File: src/rtl/fft_sequencer_if.sv
// Handshake and memory/engine buses between the FFT sequencer and its environment.
// The master side is the sequencer; the slave side is the testbench or top level.
interface fft_sequencer_if #(
  parameter int DATA_W = 32
);
  logic              i_start;
  logic              i_abort;
  logic [2:0]        i_point_configuration;
  logic              i_in_valid;
  logic              o_in_ready;
  logic [DATA_W-1:0] i_in_data;
  logic              o_sram_wr_en;
  logic [9:0]        o_sram_wr_addr;
  logic [DATA_W-1:0] o_sram_wr_data;
  logic              o_sram_rd_en;
  logic [9:0]        o_sram_rd_addr;
  logic              o_sram_rd_bank;
  logic [DATA_W-1:0] i_sram_rd_data;
  logic              o_engine_resetn;
  logic [2:0]        o_engine_cfg;
  logic              o_working;
  logic              i_fft_done;
  logic              o_out_valid;
  logic              i_out_ready;
  logic [DATA_W-1:0] o_out_data;
  logic              o_busy;
  logic              o_done;

  modport master (
    input  i_start, i_abort, i_point_configuration, i_in_valid, i_in_data,
           i_sram_rd_data, i_fft_done, i_out_ready,
    output o_in_ready, o_sram_wr_en, o_sram_wr_addr, o_sram_wr_data,
           o_sram_rd_en, o_sram_rd_addr, o_sram_rd_bank, o_engine_resetn,
           o_engine_cfg, o_working, o_out_valid, o_out_data, o_busy, o_done
  );

  modport slave (
    output i_start, i_abort, i_point_configuration, i_in_valid, i_in_data,
           i_sram_rd_data, i_fft_done, i_out_ready,
    input  o_in_ready, o_sram_wr_en, o_sram_wr_addr, o_sram_wr_data,
           o_sram_rd_en, o_sram_rd_addr, o_sram_rd_bank, o_engine_resetn,
           o_engine_cfg, o_working, o_out_valid, o_out_data, o_busy, o_done
  );
endinterface

File: src/rtl/fft_sequencer.sv
// Sequences one FFT: load samples into bank 0, hold the stage engine in reset until
// the load settles, then stream the result bank out through a 2-entry FIFO.
//
// state   | meaning
// IDLE    | waiting for i_start
// LOAD    | accepting N input samples into bank 0
// COMPUTE | engine released one cycle after entry, waiting for i_fft_done
// UNLOAD  | reading N results from the final bank and streaming them out
module fft_sequencer #(
  parameter int DATA_W = 32
) (
  input  logic          clk,
  input  logic          i_resetn,
  fft_sequencer_if.master bus
);
  typedef enum logic [1:0] {IDLE, LOAD, COMPUTE, UNLOAD} state_t;

  state_t            state_q;
  logic [2:0]        cfg_q;
  logic [10:0]       n_pts;
  logic [10:0]       load_cnt_q;
  logic [10:0]       rd_cnt_q;
  logic [10:0]       out_cnt_q;
  logic              in_ready_q;
  logic              wr_en_q;
  logic [9:0]        wr_addr_q;
  logic [DATA_W-1:0] wr_data_q;
  logic              eng_rstn_q;
  logic              inflight_q;
  logic [DATA_W-1:0] fifo_q [2];
  logic              head_q;
  logic [1:0]        fifo_cnt_q;

  logic              in_hs;
  logic              abort_now;
  logic              pop;
  logic [2:0]        occ_next;
  logic              issue;
  logic              last_pop;
  logic              slot;

  assign n_pts     = 11'd8 << cfg_q;
  assign in_hs     = in_ready_q & bus.i_in_valid;
  assign abort_now = bus.i_abort & (state_q != IDLE);
  assign pop       = (fifo_cnt_q != 2'd0) & bus.i_out_ready;
  // Slots committed after this edge: current entries, the read in flight, minus a pop.
  assign occ_next  = {1'b0, fifo_cnt_q} + {2'b00, inflight_q} - {2'b00, pop};
  assign issue     = (state_q == UNLOAD) & ~bus.i_abort & (occ_next < 3'd2) &
                     (rd_cnt_q < n_pts);
  assign last_pop  = (state_q == UNLOAD) & pop & (out_cnt_q == n_pts - 11'd1);
  assign slot      = head_q ^ fifo_cnt_q[0];

  always_ff @(posedge clk or negedge i_resetn) begin
    if (!i_resetn) begin
      state_q    <= IDLE;
      cfg_q      <= 3'd0;
      load_cnt_q <= 11'd0;
      rd_cnt_q   <= 11'd0;
      out_cnt_q  <= 11'd0;
      in_ready_q <= 1'b0;
      wr_en_q    <= 1'b0;
      wr_addr_q  <= 10'd0;
      wr_data_q  <= '0;
      eng_rstn_q <= 1'b0;
      inflight_q <= 1'b0;
      fifo_q[0]  <= '0;
      fifo_q[1]  <= '0;
      head_q     <= 1'b0;
      fifo_cnt_q <= 2'd0;
    end else begin
      wr_en_q    <= in_hs;
      inflight_q <= issue;
      if (in_hs) begin
        wr_addr_q <= load_cnt_q[9:0];
        wr_data_q <= bus.i_in_data;
      end
      if (inflight_q) fifo_q[slot] <= bus.i_sram_rd_data;
      if (pop) head_q <= ~head_q;
      fifo_cnt_q <= fifo_cnt_q + {1'b0, inflight_q} - {1'b0, pop};
      if (issue) rd_cnt_q <= rd_cnt_q + 11'd1;
      if (pop) out_cnt_q <= out_cnt_q + 11'd1;

      if (abort_now) begin
        state_q    <= IDLE;
        load_cnt_q <= 11'd0;
        rd_cnt_q   <= 11'd0;
        out_cnt_q  <= 11'd0;
        in_ready_q <= 1'b0;
        wr_en_q    <= 1'b0;
        eng_rstn_q <= 1'b0;
        inflight_q <= 1'b0;
        head_q     <= 1'b0;
        fifo_cnt_q <= 2'd0;
      end else begin
        case (state_q)
          IDLE: begin
            if (bus.i_start) begin
              state_q    <= LOAD;
              cfg_q      <= bus.i_point_configuration;
              in_ready_q <= 1'b1;
              load_cnt_q <= 11'd0;
              rd_cnt_q   <= 11'd0;
              out_cnt_q  <= 11'd0;
              head_q     <= 1'b0;
              fifo_cnt_q <= 2'd0;
            end
          end
          LOAD: begin
            if (in_hs) begin
              load_cnt_q <= load_cnt_q + 11'd1;
              if (load_cnt_q == n_pts - 11'd1) begin
                state_q    <= COMPUTE;
                in_ready_q <= 1'b0;
              end
            end
          end
          COMPUTE: begin
            // The final bank-0 write lands in the first COMPUTE cycle, before release.
            if (!eng_rstn_q) begin
              eng_rstn_q <= 1'b1;
            end else if (bus.i_fft_done) begin
              eng_rstn_q <= 1'b0;
              state_q    <= UNLOAD;
            end
          end
          UNLOAD: begin
            if (last_pop) state_q <= IDLE;
          end
          default: state_q <= IDLE;
        endcase
      end
    end
  end

  assign bus.o_in_ready      = in_ready_q;
  assign bus.o_sram_wr_en    = wr_en_q;
  assign bus.o_sram_wr_addr  = wr_addr_q;
  assign bus.o_sram_wr_data  = wr_data_q;
  assign bus.o_sram_rd_en    = issue;
  assign bus.o_sram_rd_addr  = rd_cnt_q[9:0];
  // Odd stage counts (cfg+3) finish in bank 1.
  assign bus.o_sram_rd_bank  = (state_q != IDLE) & ~cfg_q[0];
  assign bus.o_engine_resetn = eng_rstn_q;
  assign bus.o_engine_cfg    = cfg_q;
  assign bus.o_working       = eng_rstn_q & ~bus.i_fft_done;
  assign bus.o_out_valid     = (fifo_cnt_q != 2'd0);
  assign bus.o_out_data      = fifo_q[head_q];
  assign bus.o_busy          = (state_q != IDLE);
  assign bus.o_done          = last_pop & ~bus.i_abort;
endmodule

File: src/flat_wrapper.sv
// flat-port wrapper written by rule: the top's interface ports become plain ports
module fft_sequencer_flat 
#(
  parameter int DATA_W = 32
)
  (clk, i_resetn, bus_i_start, bus_i_abort, bus_i_point_configuration, bus_i_in_valid, bus_i_in_data, bus_i_sram_rd_data, bus_i_fft_done, bus_i_out_ready, bus_o_in_ready, bus_o_sram_wr_en, bus_o_sram_wr_addr, bus_o_sram_wr_data, bus_o_sram_rd_en, bus_o_sram_rd_addr, bus_o_sram_rd_bank, bus_o_engine_resetn, bus_o_engine_cfg, bus_o_working, bus_o_out_valid, bus_o_out_data, bus_o_busy, bus_o_done);
  fft_sequencer_if #(.DATA_W(DATA_W)) bus_i ();
  input  logic clk;
  input  logic i_resetn;
  input wire logic [$bits(bus_i.i_start)-1:0] bus_i_start;
  input wire logic [$bits(bus_i.i_abort)-1:0] bus_i_abort;
  input wire logic [$bits(bus_i.i_point_configuration)-1:0] bus_i_point_configuration;
  input wire logic [$bits(bus_i.i_in_valid)-1:0] bus_i_in_valid;
  input wire logic [$bits(bus_i.i_in_data)-1:0] bus_i_in_data;
  input wire logic [$bits(bus_i.i_sram_rd_data)-1:0] bus_i_sram_rd_data;
  input wire logic [$bits(bus_i.i_fft_done)-1:0] bus_i_fft_done;
  input wire logic [$bits(bus_i.i_out_ready)-1:0] bus_i_out_ready;
  output wire logic [$bits(bus_i.o_in_ready)-1:0] bus_o_in_ready;
  output wire logic [$bits(bus_i.o_sram_wr_en)-1:0] bus_o_sram_wr_en;
  output wire logic [$bits(bus_i.o_sram_wr_addr)-1:0] bus_o_sram_wr_addr;
  output wire logic [$bits(bus_i.o_sram_wr_data)-1:0] bus_o_sram_wr_data;
  output wire logic [$bits(bus_i.o_sram_rd_en)-1:0] bus_o_sram_rd_en;
  output wire logic [$bits(bus_i.o_sram_rd_addr)-1:0] bus_o_sram_rd_addr;
  output wire logic [$bits(bus_i.o_sram_rd_bank)-1:0] bus_o_sram_rd_bank;
  output wire logic [$bits(bus_i.o_engine_resetn)-1:0] bus_o_engine_resetn;
  output wire logic [$bits(bus_i.o_engine_cfg)-1:0] bus_o_engine_cfg;
  output wire logic [$bits(bus_i.o_working)-1:0] bus_o_working;
  output wire logic [$bits(bus_i.o_out_valid)-1:0] bus_o_out_valid;
  output wire logic [$bits(bus_i.o_out_data)-1:0] bus_o_out_data;
  output wire logic [$bits(bus_i.o_busy)-1:0] bus_o_busy;
  output wire logic [$bits(bus_i.o_done)-1:0] bus_o_done;
  assign bus_i.i_start = bus_i_start;
  assign bus_i.i_abort = bus_i_abort;
  assign bus_i.i_point_configuration = bus_i_point_configuration;
  assign bus_i.i_in_valid = bus_i_in_valid;
  assign bus_i.i_in_data = bus_i_in_data;
  assign bus_i.i_sram_rd_data = bus_i_sram_rd_data;
  assign bus_i.i_fft_done = bus_i_fft_done;
  assign bus_i.i_out_ready = bus_i_out_ready;
  assign bus_o_in_ready = bus_i.o_in_ready;
  assign bus_o_sram_wr_en = bus_i.o_sram_wr_en;
  assign bus_o_sram_wr_addr = bus_i.o_sram_wr_addr;
  assign bus_o_sram_wr_data = bus_i.o_sram_wr_data;
  assign bus_o_sram_rd_en = bus_i.o_sram_rd_en;
  assign bus_o_sram_rd_addr = bus_i.o_sram_rd_addr;
  assign bus_o_sram_rd_bank = bus_i.o_sram_rd_bank;
  assign bus_o_engine_resetn = bus_i.o_engine_resetn;
  assign bus_o_engine_cfg = bus_i.o_engine_cfg;
  assign bus_o_working = bus_i.o_working;
  assign bus_o_out_valid = bus_i.o_out_valid;
  assign bus_o_out_data = bus_i.o_out_data;
  assign bus_o_busy = bus_i.o_busy;
  assign bus_o_done = bus_i.o_done;
  fft_sequencer #(.DATA_W(DATA_W)) u_core (.clk(clk), .i_resetn(i_resetn), .bus(bus_i));
endmodule
File: config.mk
export PLATFORM = asap7
export DESIGN_NAME = fft_sequencer_flat
export DESIGN_NICKNAME = d
export VERILOG_FILES = /design/src/rtl/fft_sequencer_if.sv /design/src/rtl/fft_sequencer.sv /design/src/flat_wrapper.sv
export SDC_FILE = /design/constraint.sdc
export NUM_CORES = 1
export LEC_CHECK = 0
export ABC_AREA = 0
export ABC_CLOCK_PERIOD_IN_PS = 565
export BUFFER_PORTS_ARGS = -buffer_cell BUFx4_ASAP7_75t_R
export CAP_MARGIN = 20
export CORE_ASPECT_RATIO = 1.75
export CORE_UTILIZATION = 45
export CORNER = TC
export CTS_CLUSTER_DIAMETER = 10
export DETAILED_ROUTE_END_ITERATION = 12
export GPL_ROUTABILITY_DRIVEN = 0
export PLACE_DENSITY = 0.68
export SLEW_MARGIN = 20
export SYNTH_ARGS = -nofsm -noshare
export SYNTH_HDL_FRONTEND = slang
export SYNTH_SLANG_ARGS = --single-unit
File: constraint.sdc
# times in ps, capacitances in fF
create_clock -name clk -period 565 [get_ports clk]
set_input_delay 84.75 -clock clk [delete_from_list [all_inputs] [get_ports clk]]
set_output_delay 84.75 -clock clk [all_outputs]
set_load 1 [all_outputs]
==> metrics.md, run 1 <==
| Metric | Value |
|---|---|
| Crit path max fanout | `17` |
| Post-synthesis compound-gate area fraction | `19.9%` |
| Hold buffers post-CTS | `0` |
| Final setup TNS | `0 ps` |
| Post-DRT Antenna Nets | `0` |
| CTS tree | `done` |
| Switching pwr | `534 uW` |
| Synth warn | `1` |
| R2r endpoint | `u_core.rd_cnt_q[0]$_DFF_PN0_` |
| Reg power frac | `34.6%` |
| ANT cells | `0` |
| DRC | `0` |
| Fin. Hold Viols | `0` |
| Hold_ws | `roughly 9.2 ps` |
| Gr usage total | `9.08%` |
| Most frequent cells in the layout | `170 x BUFx4, 151 x DFFASRHQNx1, 151 x TIEHIx1` |
| Status | `finished clean` |
| Die area | `~330 sq um` |
| Die X | `14.1 um` |
| CP arrival | `approximately 430 ps` |
| Total grt overflow | `0` |
| RSZ-0062 raised after global routing | `no` |
| R2r setup slk | `180 ps` |
| R2r startpoint | `u_core.bus.o_engine_cfg[0]$_DFFE_PN0P_` |
| H-tree levels | `4` |
| Cts repair resizes | `0` |
| Clk slew on worst S/H paths | `around 16 ps` |
| Sequential fraction of the synthesis area | `49.8%` |
| Wirelength per Cell | `between 1.5 and 2 um` |
| M2 wire length | `between 800 and 900 um` |
| Clk Tree Root Cell | `BUFx4` |
| Vias/cell | `6.32` |
| Crit path time final | `just over 500 ps` |
| First-pass GRT wire length | `3780 um` |
| Cell Area, Synth | `between 100 and 150 sq um` |
| Drt pass-1 iters | `4` |
| Die height | `23.1 um` |
| Final Skew | `between 6 and 7 ps` |
| R2R cell count | `8` |
| Final #Nets | `1193` |
| CTS buffer count | `17` |
| Largest family of logic cells by synthesized area | `simple AND/OR/NAND/NOR gates` |
| Slew margin rel. | `32.7%` |
| Clock Power Share | `18.2%` |
| Max clock buf depth | `2` |
| Hold WC Path Type | `primary input to async pin` |
| Sw Ratio | `33.9%` |
| Fin crit share | `91.8%` |
| Largest net degree at the start of global routing | `86` |
| Seq cells post-synth | `151` |
| CP startpoint kind | `flop` |
| Post-synthesis xor/xnor area fraction | `1.81%` |
| CP required | `480 ps` |
| M4 routed WL | `193 um` |
| Share of cells above drive strength 1 | `between 20% and 30%` |
| Power per cell area | `10800 nW/um^2` |
| DR iter-0 viols | `180` |
| WL final | `2390 um` |
| Synth unique cells | `28` |
| Post-synthesis simple-gate area fraction | `~20%` |
| Maximum VDD drop | `around 3.4 mV` |
| Final setup vio count | `0` |
| Slew @ Worst Pin | `215 ps` |
| Core ar. | `254 sq um` |
| M3 WL | `around 1200 um` |
| Comb pwr share | `a little under half` |
| Post-CTS setup repair buffer count | `0` |
| Max Fclk | `1930 MHz` |
| # rows | `78` |
| Via count | `8135` |
| I/O pins | `170` |
| Hpwl dp | `1690 um` |
| Commonest non-fill, non-tap cell in the layout | `BUFx4` |
| Number of port buffers | `169` |
| CP endpoint kind | `output pin` |
| Max cap viols | `0` |
| Syn avg cell area | `0.138 sq um` |
| Pint | `between 1 and 1.5 mW` |
| Area growth, synth to finish | `26.8%` |
| Initial cell density of the core | `45.3%` |
| Worst skew pair latency | `between 80 and 90 ps` |
| Final Slew Violations | `0` |
| Leakage power | `~110 nW` |
| Cells after synthesis | `832` |
| Crit Path Category | `flop to output pin` |
| Post-synthesis adder-cell area fraction | `0%` |
| Clock tree sinks | `151` |
| Number of global-route vias before repair | `roughly 7.5k` |
-- worst max-delay path by stage --
| stage | depth (start not counted) | slack (ps) | from | end |
|---|---|---|---|---|
| floorplan | 8 | 218 | u_core.fifo_cnt_q[0]$_DFF_PN0_ | u_core.out_cnt_q[10]$_DFF_PN0_ |
| global placement | 7 | 144 | u_core.bus.o_engine_cfg[0]$_DFFE_PN0P_ | bus_o_sram_rd_en |
| detailed placement | 7 | 141 | u_core.bus.o_engine_cfg[0]$_DFFE_PN0P_ | bus_o_sram_rd_en |
| CTS | 7 | 45 | u_core.bus.o_engine_cfg[0]$_DFFE_PN0P_ | bus_o_sram_rd_en |
| global route | 7 | 28 | u_core.bus.o_engine_cfg[0]$_DFFE_PN0P_ | bus_o_sram_rd_en |
| finish | 7 | 46 | u_core.bus.o_engine_cfg[0]$_DFFE_PN0P_ | bus_o_sram_rd_en |
-- metrics by stage --
stage	setup WS (ps)	power (mW)	cells	utilization (%)	instance area, sq um
floorplan	218	1.05	982	-	121
global placement	144	1.29	1250	54.9	139
detailed placement	141	1.29	1250	54.9	139
CTS	44.9	1.58	1282	56.9	144
global route	28.0	1.64	1288	57.5	146
finish	46.1	1.58	1288	57.5	146
-- synth_stat cells --
library cell,n,area (sq um)
AND3x1,52,4.55
AOI21x1,7,0.816
OA211x2,14,1.63
NAND2x2,2,0.292
AND5x1,1,0.117
AO21x1,122,10.7
OR2x2,8,0.700
AND2x2,19,1.66
NAND2x1,58,5.07
OAI21x1,18,2.10
BUFx3,1,0.0875
NOR2x1,85,7.44
DFFASRHQNx1,151,57.2
INVx1,109,4.77
OR4x1,9,0.919
OA21x2,67,6.84
OR5x1,1,0.117
AO221x1,2,0.292
AO32x1,3,0.350
NOR3x1,1,0.160
OR3x1,15,1.31
TIEHIx1,1,0.0437
XOR2x2,6,0.962
XNOR2x2,7,1.12
BUFx2,63,4.59
AND4x1,8,0.816
BUFx4f,1,0.117
AOI22x1,1,0.146
-- cell type report --
type	instances	area, sq um
Clock inverter	9	0.773
Tap cell	156	4.55
Inverter	109	4.77
Tie cell	151	6.60
Clock buffer	23	4.30
Multi-Input combinational cell	506	48.1
Sequential cell	151	57.2
Fill cell	1352	108
Timing Repair Buffer	183	19.4
-- critical path, cell delays in order, from the launching register on --
cell and delay, ps:
DFFASRHQNx1 113, INVx1 54, OA211x2 44, OR3x1 33, AOI22x1 20, NOR2x1 16, BUFx3 31, BUFx4 34
-- power groups by stage --
stage | Combinational (mW) | Sequential (mW) | Clock, mW
after floorplan | 0.537 | 0.517 | 0
final | 0.744 | 0.546 | 0.287
after global routing | 0.784 | 0.554 | 0.302
after global placement | 0.735 | 0.551 | 0
after detailed placement | 0.738 | 0.552 | 0
after CTS | 0.741 | 0.546 | 0.292
-- sequential cells by signal, summed over array words and instances (netlist names) --
signal,flops
u_core.bus.o_engine_cfg,3
u_core.bus.o_engine_resetn,1
u_core.bus.o_in_ready,1
u_core.bus.o_sram_wr_addr,10
u_core.bus.o_sram_wr_data,32
u_core.bus.o_sram_wr_en,1
u_core.fifo_cnt_q,2
u_core.fifo_q,64
u_core.head_q,1
u_core.inflight_q,1
u_core.load_cnt_q,11
u_core.out_cnt_q,11
u_core.rd_cnt_q,11
u_core.state_q,2
-- metal layers --
layer	part of all wire, %	global-route usage, %	vias to the layer above
M1	-	-	3122
M2	35	18.7	4473
M3	52	19.1	428
M4	8.1	2.81	110
M5	5.6	3.91	2
M6	0	0	0
M7	0	0	-
-- cell families after synthesis --
group | count (synthesis)
xor+xnor | 13
buf+inv | 174
other cells | 1
flops | 151
compound gates | 234
simple gates | 259
Note: power is estimated with default switching activity, not from simulation.
==> run 2: changes to the inputs <==
--- a/config.mk
+++ b/config.mk
@@ -16,6 +16,7 @@
 export DETAILED_ROUTE_END_ITERATION = 12
 export GPL_ROUTABILITY_DRIVEN = 0
 export PLACE_DENSITY = 0.68
+export RECOVER_POWER = 50
 export SLEW_MARGIN = 20
 export SYNTH_ARGS = -nofsm -noshare
 export SYNTH_HDL_FRONTEND = slang
==> run 2 against run 1 <==
  * Total power hardly changed
  * Setup slack better by 0.40 ps
  * Wire length is 0.29% higher
  * Critical path type unchanged
  * Utilization is 0.33 points lower
  * Critical path depth stayed put
  * Final cell count stayed put
  * Cell area is 0.57% lower
  * Global-route usage stayed put
==> metrics.md, run 2 (same netlist as run 1, synthesis figures left out) <==
| Metric | Value |
|---|---|
| WL final | `2400 um` |
| Leakage power | `105 nW` |
| Crit Path Category | `flop to output pin` |
| Multi-input combinational cell area | `48.1 sq um` |
| Final setup vio count | `0` |
| CTS tree | `done` |
| Comb pwr share | `47.1%` |
| Placed Instance Area | `139 sq um` |
| Largest net degree at the start of global routing | `86` |
| Slew @ Worst Pin | `216 ps` |
| Area growth, synth to finish | `26.1%` |
| Number of port buffers | `169` |
| DRC | `0` |
| Fin. Hold Viols | `0` |
| Fin crit share | `91.8%` |
| Drt pass-1 iters | `4` |
| Pint | `between 1 and 1.5 mW` |
| Die area | `326 sq um` |
| Total grt overflow | `0` |
| Via count | `about 8k` |
| Share of cells above drive strength 1 | `between 20% and 30%` |
| Max Fclk | `around 1900 MHz` |
| Commonest non-fill, non-tap cell in the layout | `BUFx4` |
| Clk Tree Root Cell | `BUFx4` |
| Power per cell area | `between 10000 and 15000 nW/um^2` |
| CTS buffer count | `17` |
| Clk slew on worst S/H paths | `16 ps` |
| Hold WC Path Type | `primary input to async pin` |
| Final setup TNS | `0 ps` |
| Design area | `145 sq um` |
| Gr usage total | `9.08%` |
| Slew margin rel. | `32.6%` |
| Core ar. | `approximately 250 sq um` |
| Switching pwr | `approximately 540 uW` |
| H-tree levels | `4` |
| Clock Power Share | `18.2%` |
| Most flop-heavy register | `u_core.fifo_q` |
| Max clock buf depth | `2` |
| # rows | `78` |
| CP required | `480 ps` |
| RSZ-0062 raised after global routing | `no` |
| Final #Nets | `approximately 1.2k` |
| ANT cells | `0` |
| Layout fillers | `1357` |
| Final Skew | `6.12 ps` |
| FF+latch area | `around 57 sq um` |
| CP endpoint kind | `output pin` |
| Die height | `23.1 um` |
| First-pass GRT wire length | `around 3800 um` |
| Final Slew Violations | `0` |
| DR iter-0 viols | `~190` |
| Number of global-route vias before repair | `7477` |
| CP startpoint kind | `flop` |
| Die X | `14.1 um` |
| Clock tree sinks | `between 150 and 200` |
| Initial cell density of the core | `45.3%` |
| Wirelength per Cell | `1.86 um` |
| Crit path max fanout | `17` |
| Hpwl dp | `1690 um` |
| Sw Ratio | `34.0%` |
| Reg power frac | `a little over a third` |
| Worst skew pair latency | `86 ps` |
| Status | `finished clean` |
| CP arrival | `around 430 ps` |
| I/O pins | `170` |
| Post-DRT Antenna Nets | `0` |
| Largest register FFs | `64` |
| Max cap viols | `0` |
| Vias/cell | `6.34` |
| Most frequent cells in the layout | `170 x BUFx4, 151 x DFFASRHQNx1, 151 x TIEHIx1` |
| Crit path time final | `519 ps` |
| Maximum VDD drop | `3.35 mV` |
==> run 2: worst paths after layout <==
| path | startpoint | end | slack, ps | cells after the start |
|---|---|---|---|---|
| max | u_core.bus.o_engine_cfg[0]$_DFFE_PN0P_ | bus_o_sram_rd_en | 46 | 7 |
| min | i_resetn | u_core.bus.o_sram_wr_data[4]$_DFFE_PN0P_ | 8 | 2 |
| max reg2reg | u_core.bus.o_engine_cfg[0]$_DFFE_PN0P_ | u_core.rd_cnt_q[0]$_DFF_PN0_ | 180 | 8 |
| min reg2reg | u_core.bus.o_sram_wr_addr[4]$_DFFE_PN0P_ | u_core.bus.o_sram_wr_addr[4]$_DFFE_PN0P_ | 60 | 1 |
| max in group asynchronous | i_resetn | u_core.fifo_q[33]$_DFFE_PN0P_ | 185 | 5 |
| min in group clk | bus_i_point_configuration[1] | u_core.bus.o_engine_cfg[1]$_DFFE_PN0P_ | 26 | 2 |
==> run 2: stage by stage <==
step | cells | util (%) | setup WS, ps | power, mW | hold slack (ps)
after floorplan | 982 | - | 218 | 1.05 | 56.1
after global placement | 1250 | 54.9 | 144 | 1.29 | 58.3
after detailed placement | 1250 | 54.9 | 141 | 1.29 | 60.6
after CTS | 1282 | 56.9 | 44.9 | 1.58 | 21.5
after global routing | 1288 | 57.1 | 28.0 | 1.64 | -0.109
final | 1288 | 57.1 | 46.5 | 1.58 | 7.88
==> run 2: area by class of cell <==
cell class | count | share of cell area (%)
clock inverters | 9 | 0.533
tie cells | 151 | 4.56
clock buffers | 23 | 2.97
inverters | 109 | 3.29
repair buffers | 183 | 12.8
multi-input cells | 506 | 33.2
flip-flops and latches | 151 | 39.5
well taps | 156 | 3.14
==> run 2: layer usage <==
metal	up-vias	GRT usage, %	wire (um)
M7	-	0	0
M6	0	0	0
M5	2	3.91	133
M4	110	2.81	185
M3	400	19.1	1250
M2	4529	18.7	831
M1	3122	-	-
==> run 2: power by group through the flow <==
stage	sequential [mW]	clock, mW	combinational [mW]
after floorplan	0.517	0	0.537
after global placement	0.551	0	0.735
after detailed placement	0.552	0	0.738
after CTS	0.546	0.292	0.741
after global routing	0.554	0.302	0.782
final	0.546	0.287	0.742
==> run 2: critical path, stage by stage (launching register included) <==
cell	delay, ps
DFFASRHQNx1	113
INVx1	53
OA211x2	43
OR3x1	33
AOI22x1	20
NOR2x1	16
BUFx3	32
BUFx4	34
==> run 2: what timing repair did <==
item                                    CTS  global route
hold buffers                              0             1
endpoints found under the setup margin    0             0
gates resized for setup                   0             0
setup buffers                             0             0
hold endpoints to repair                  0             1
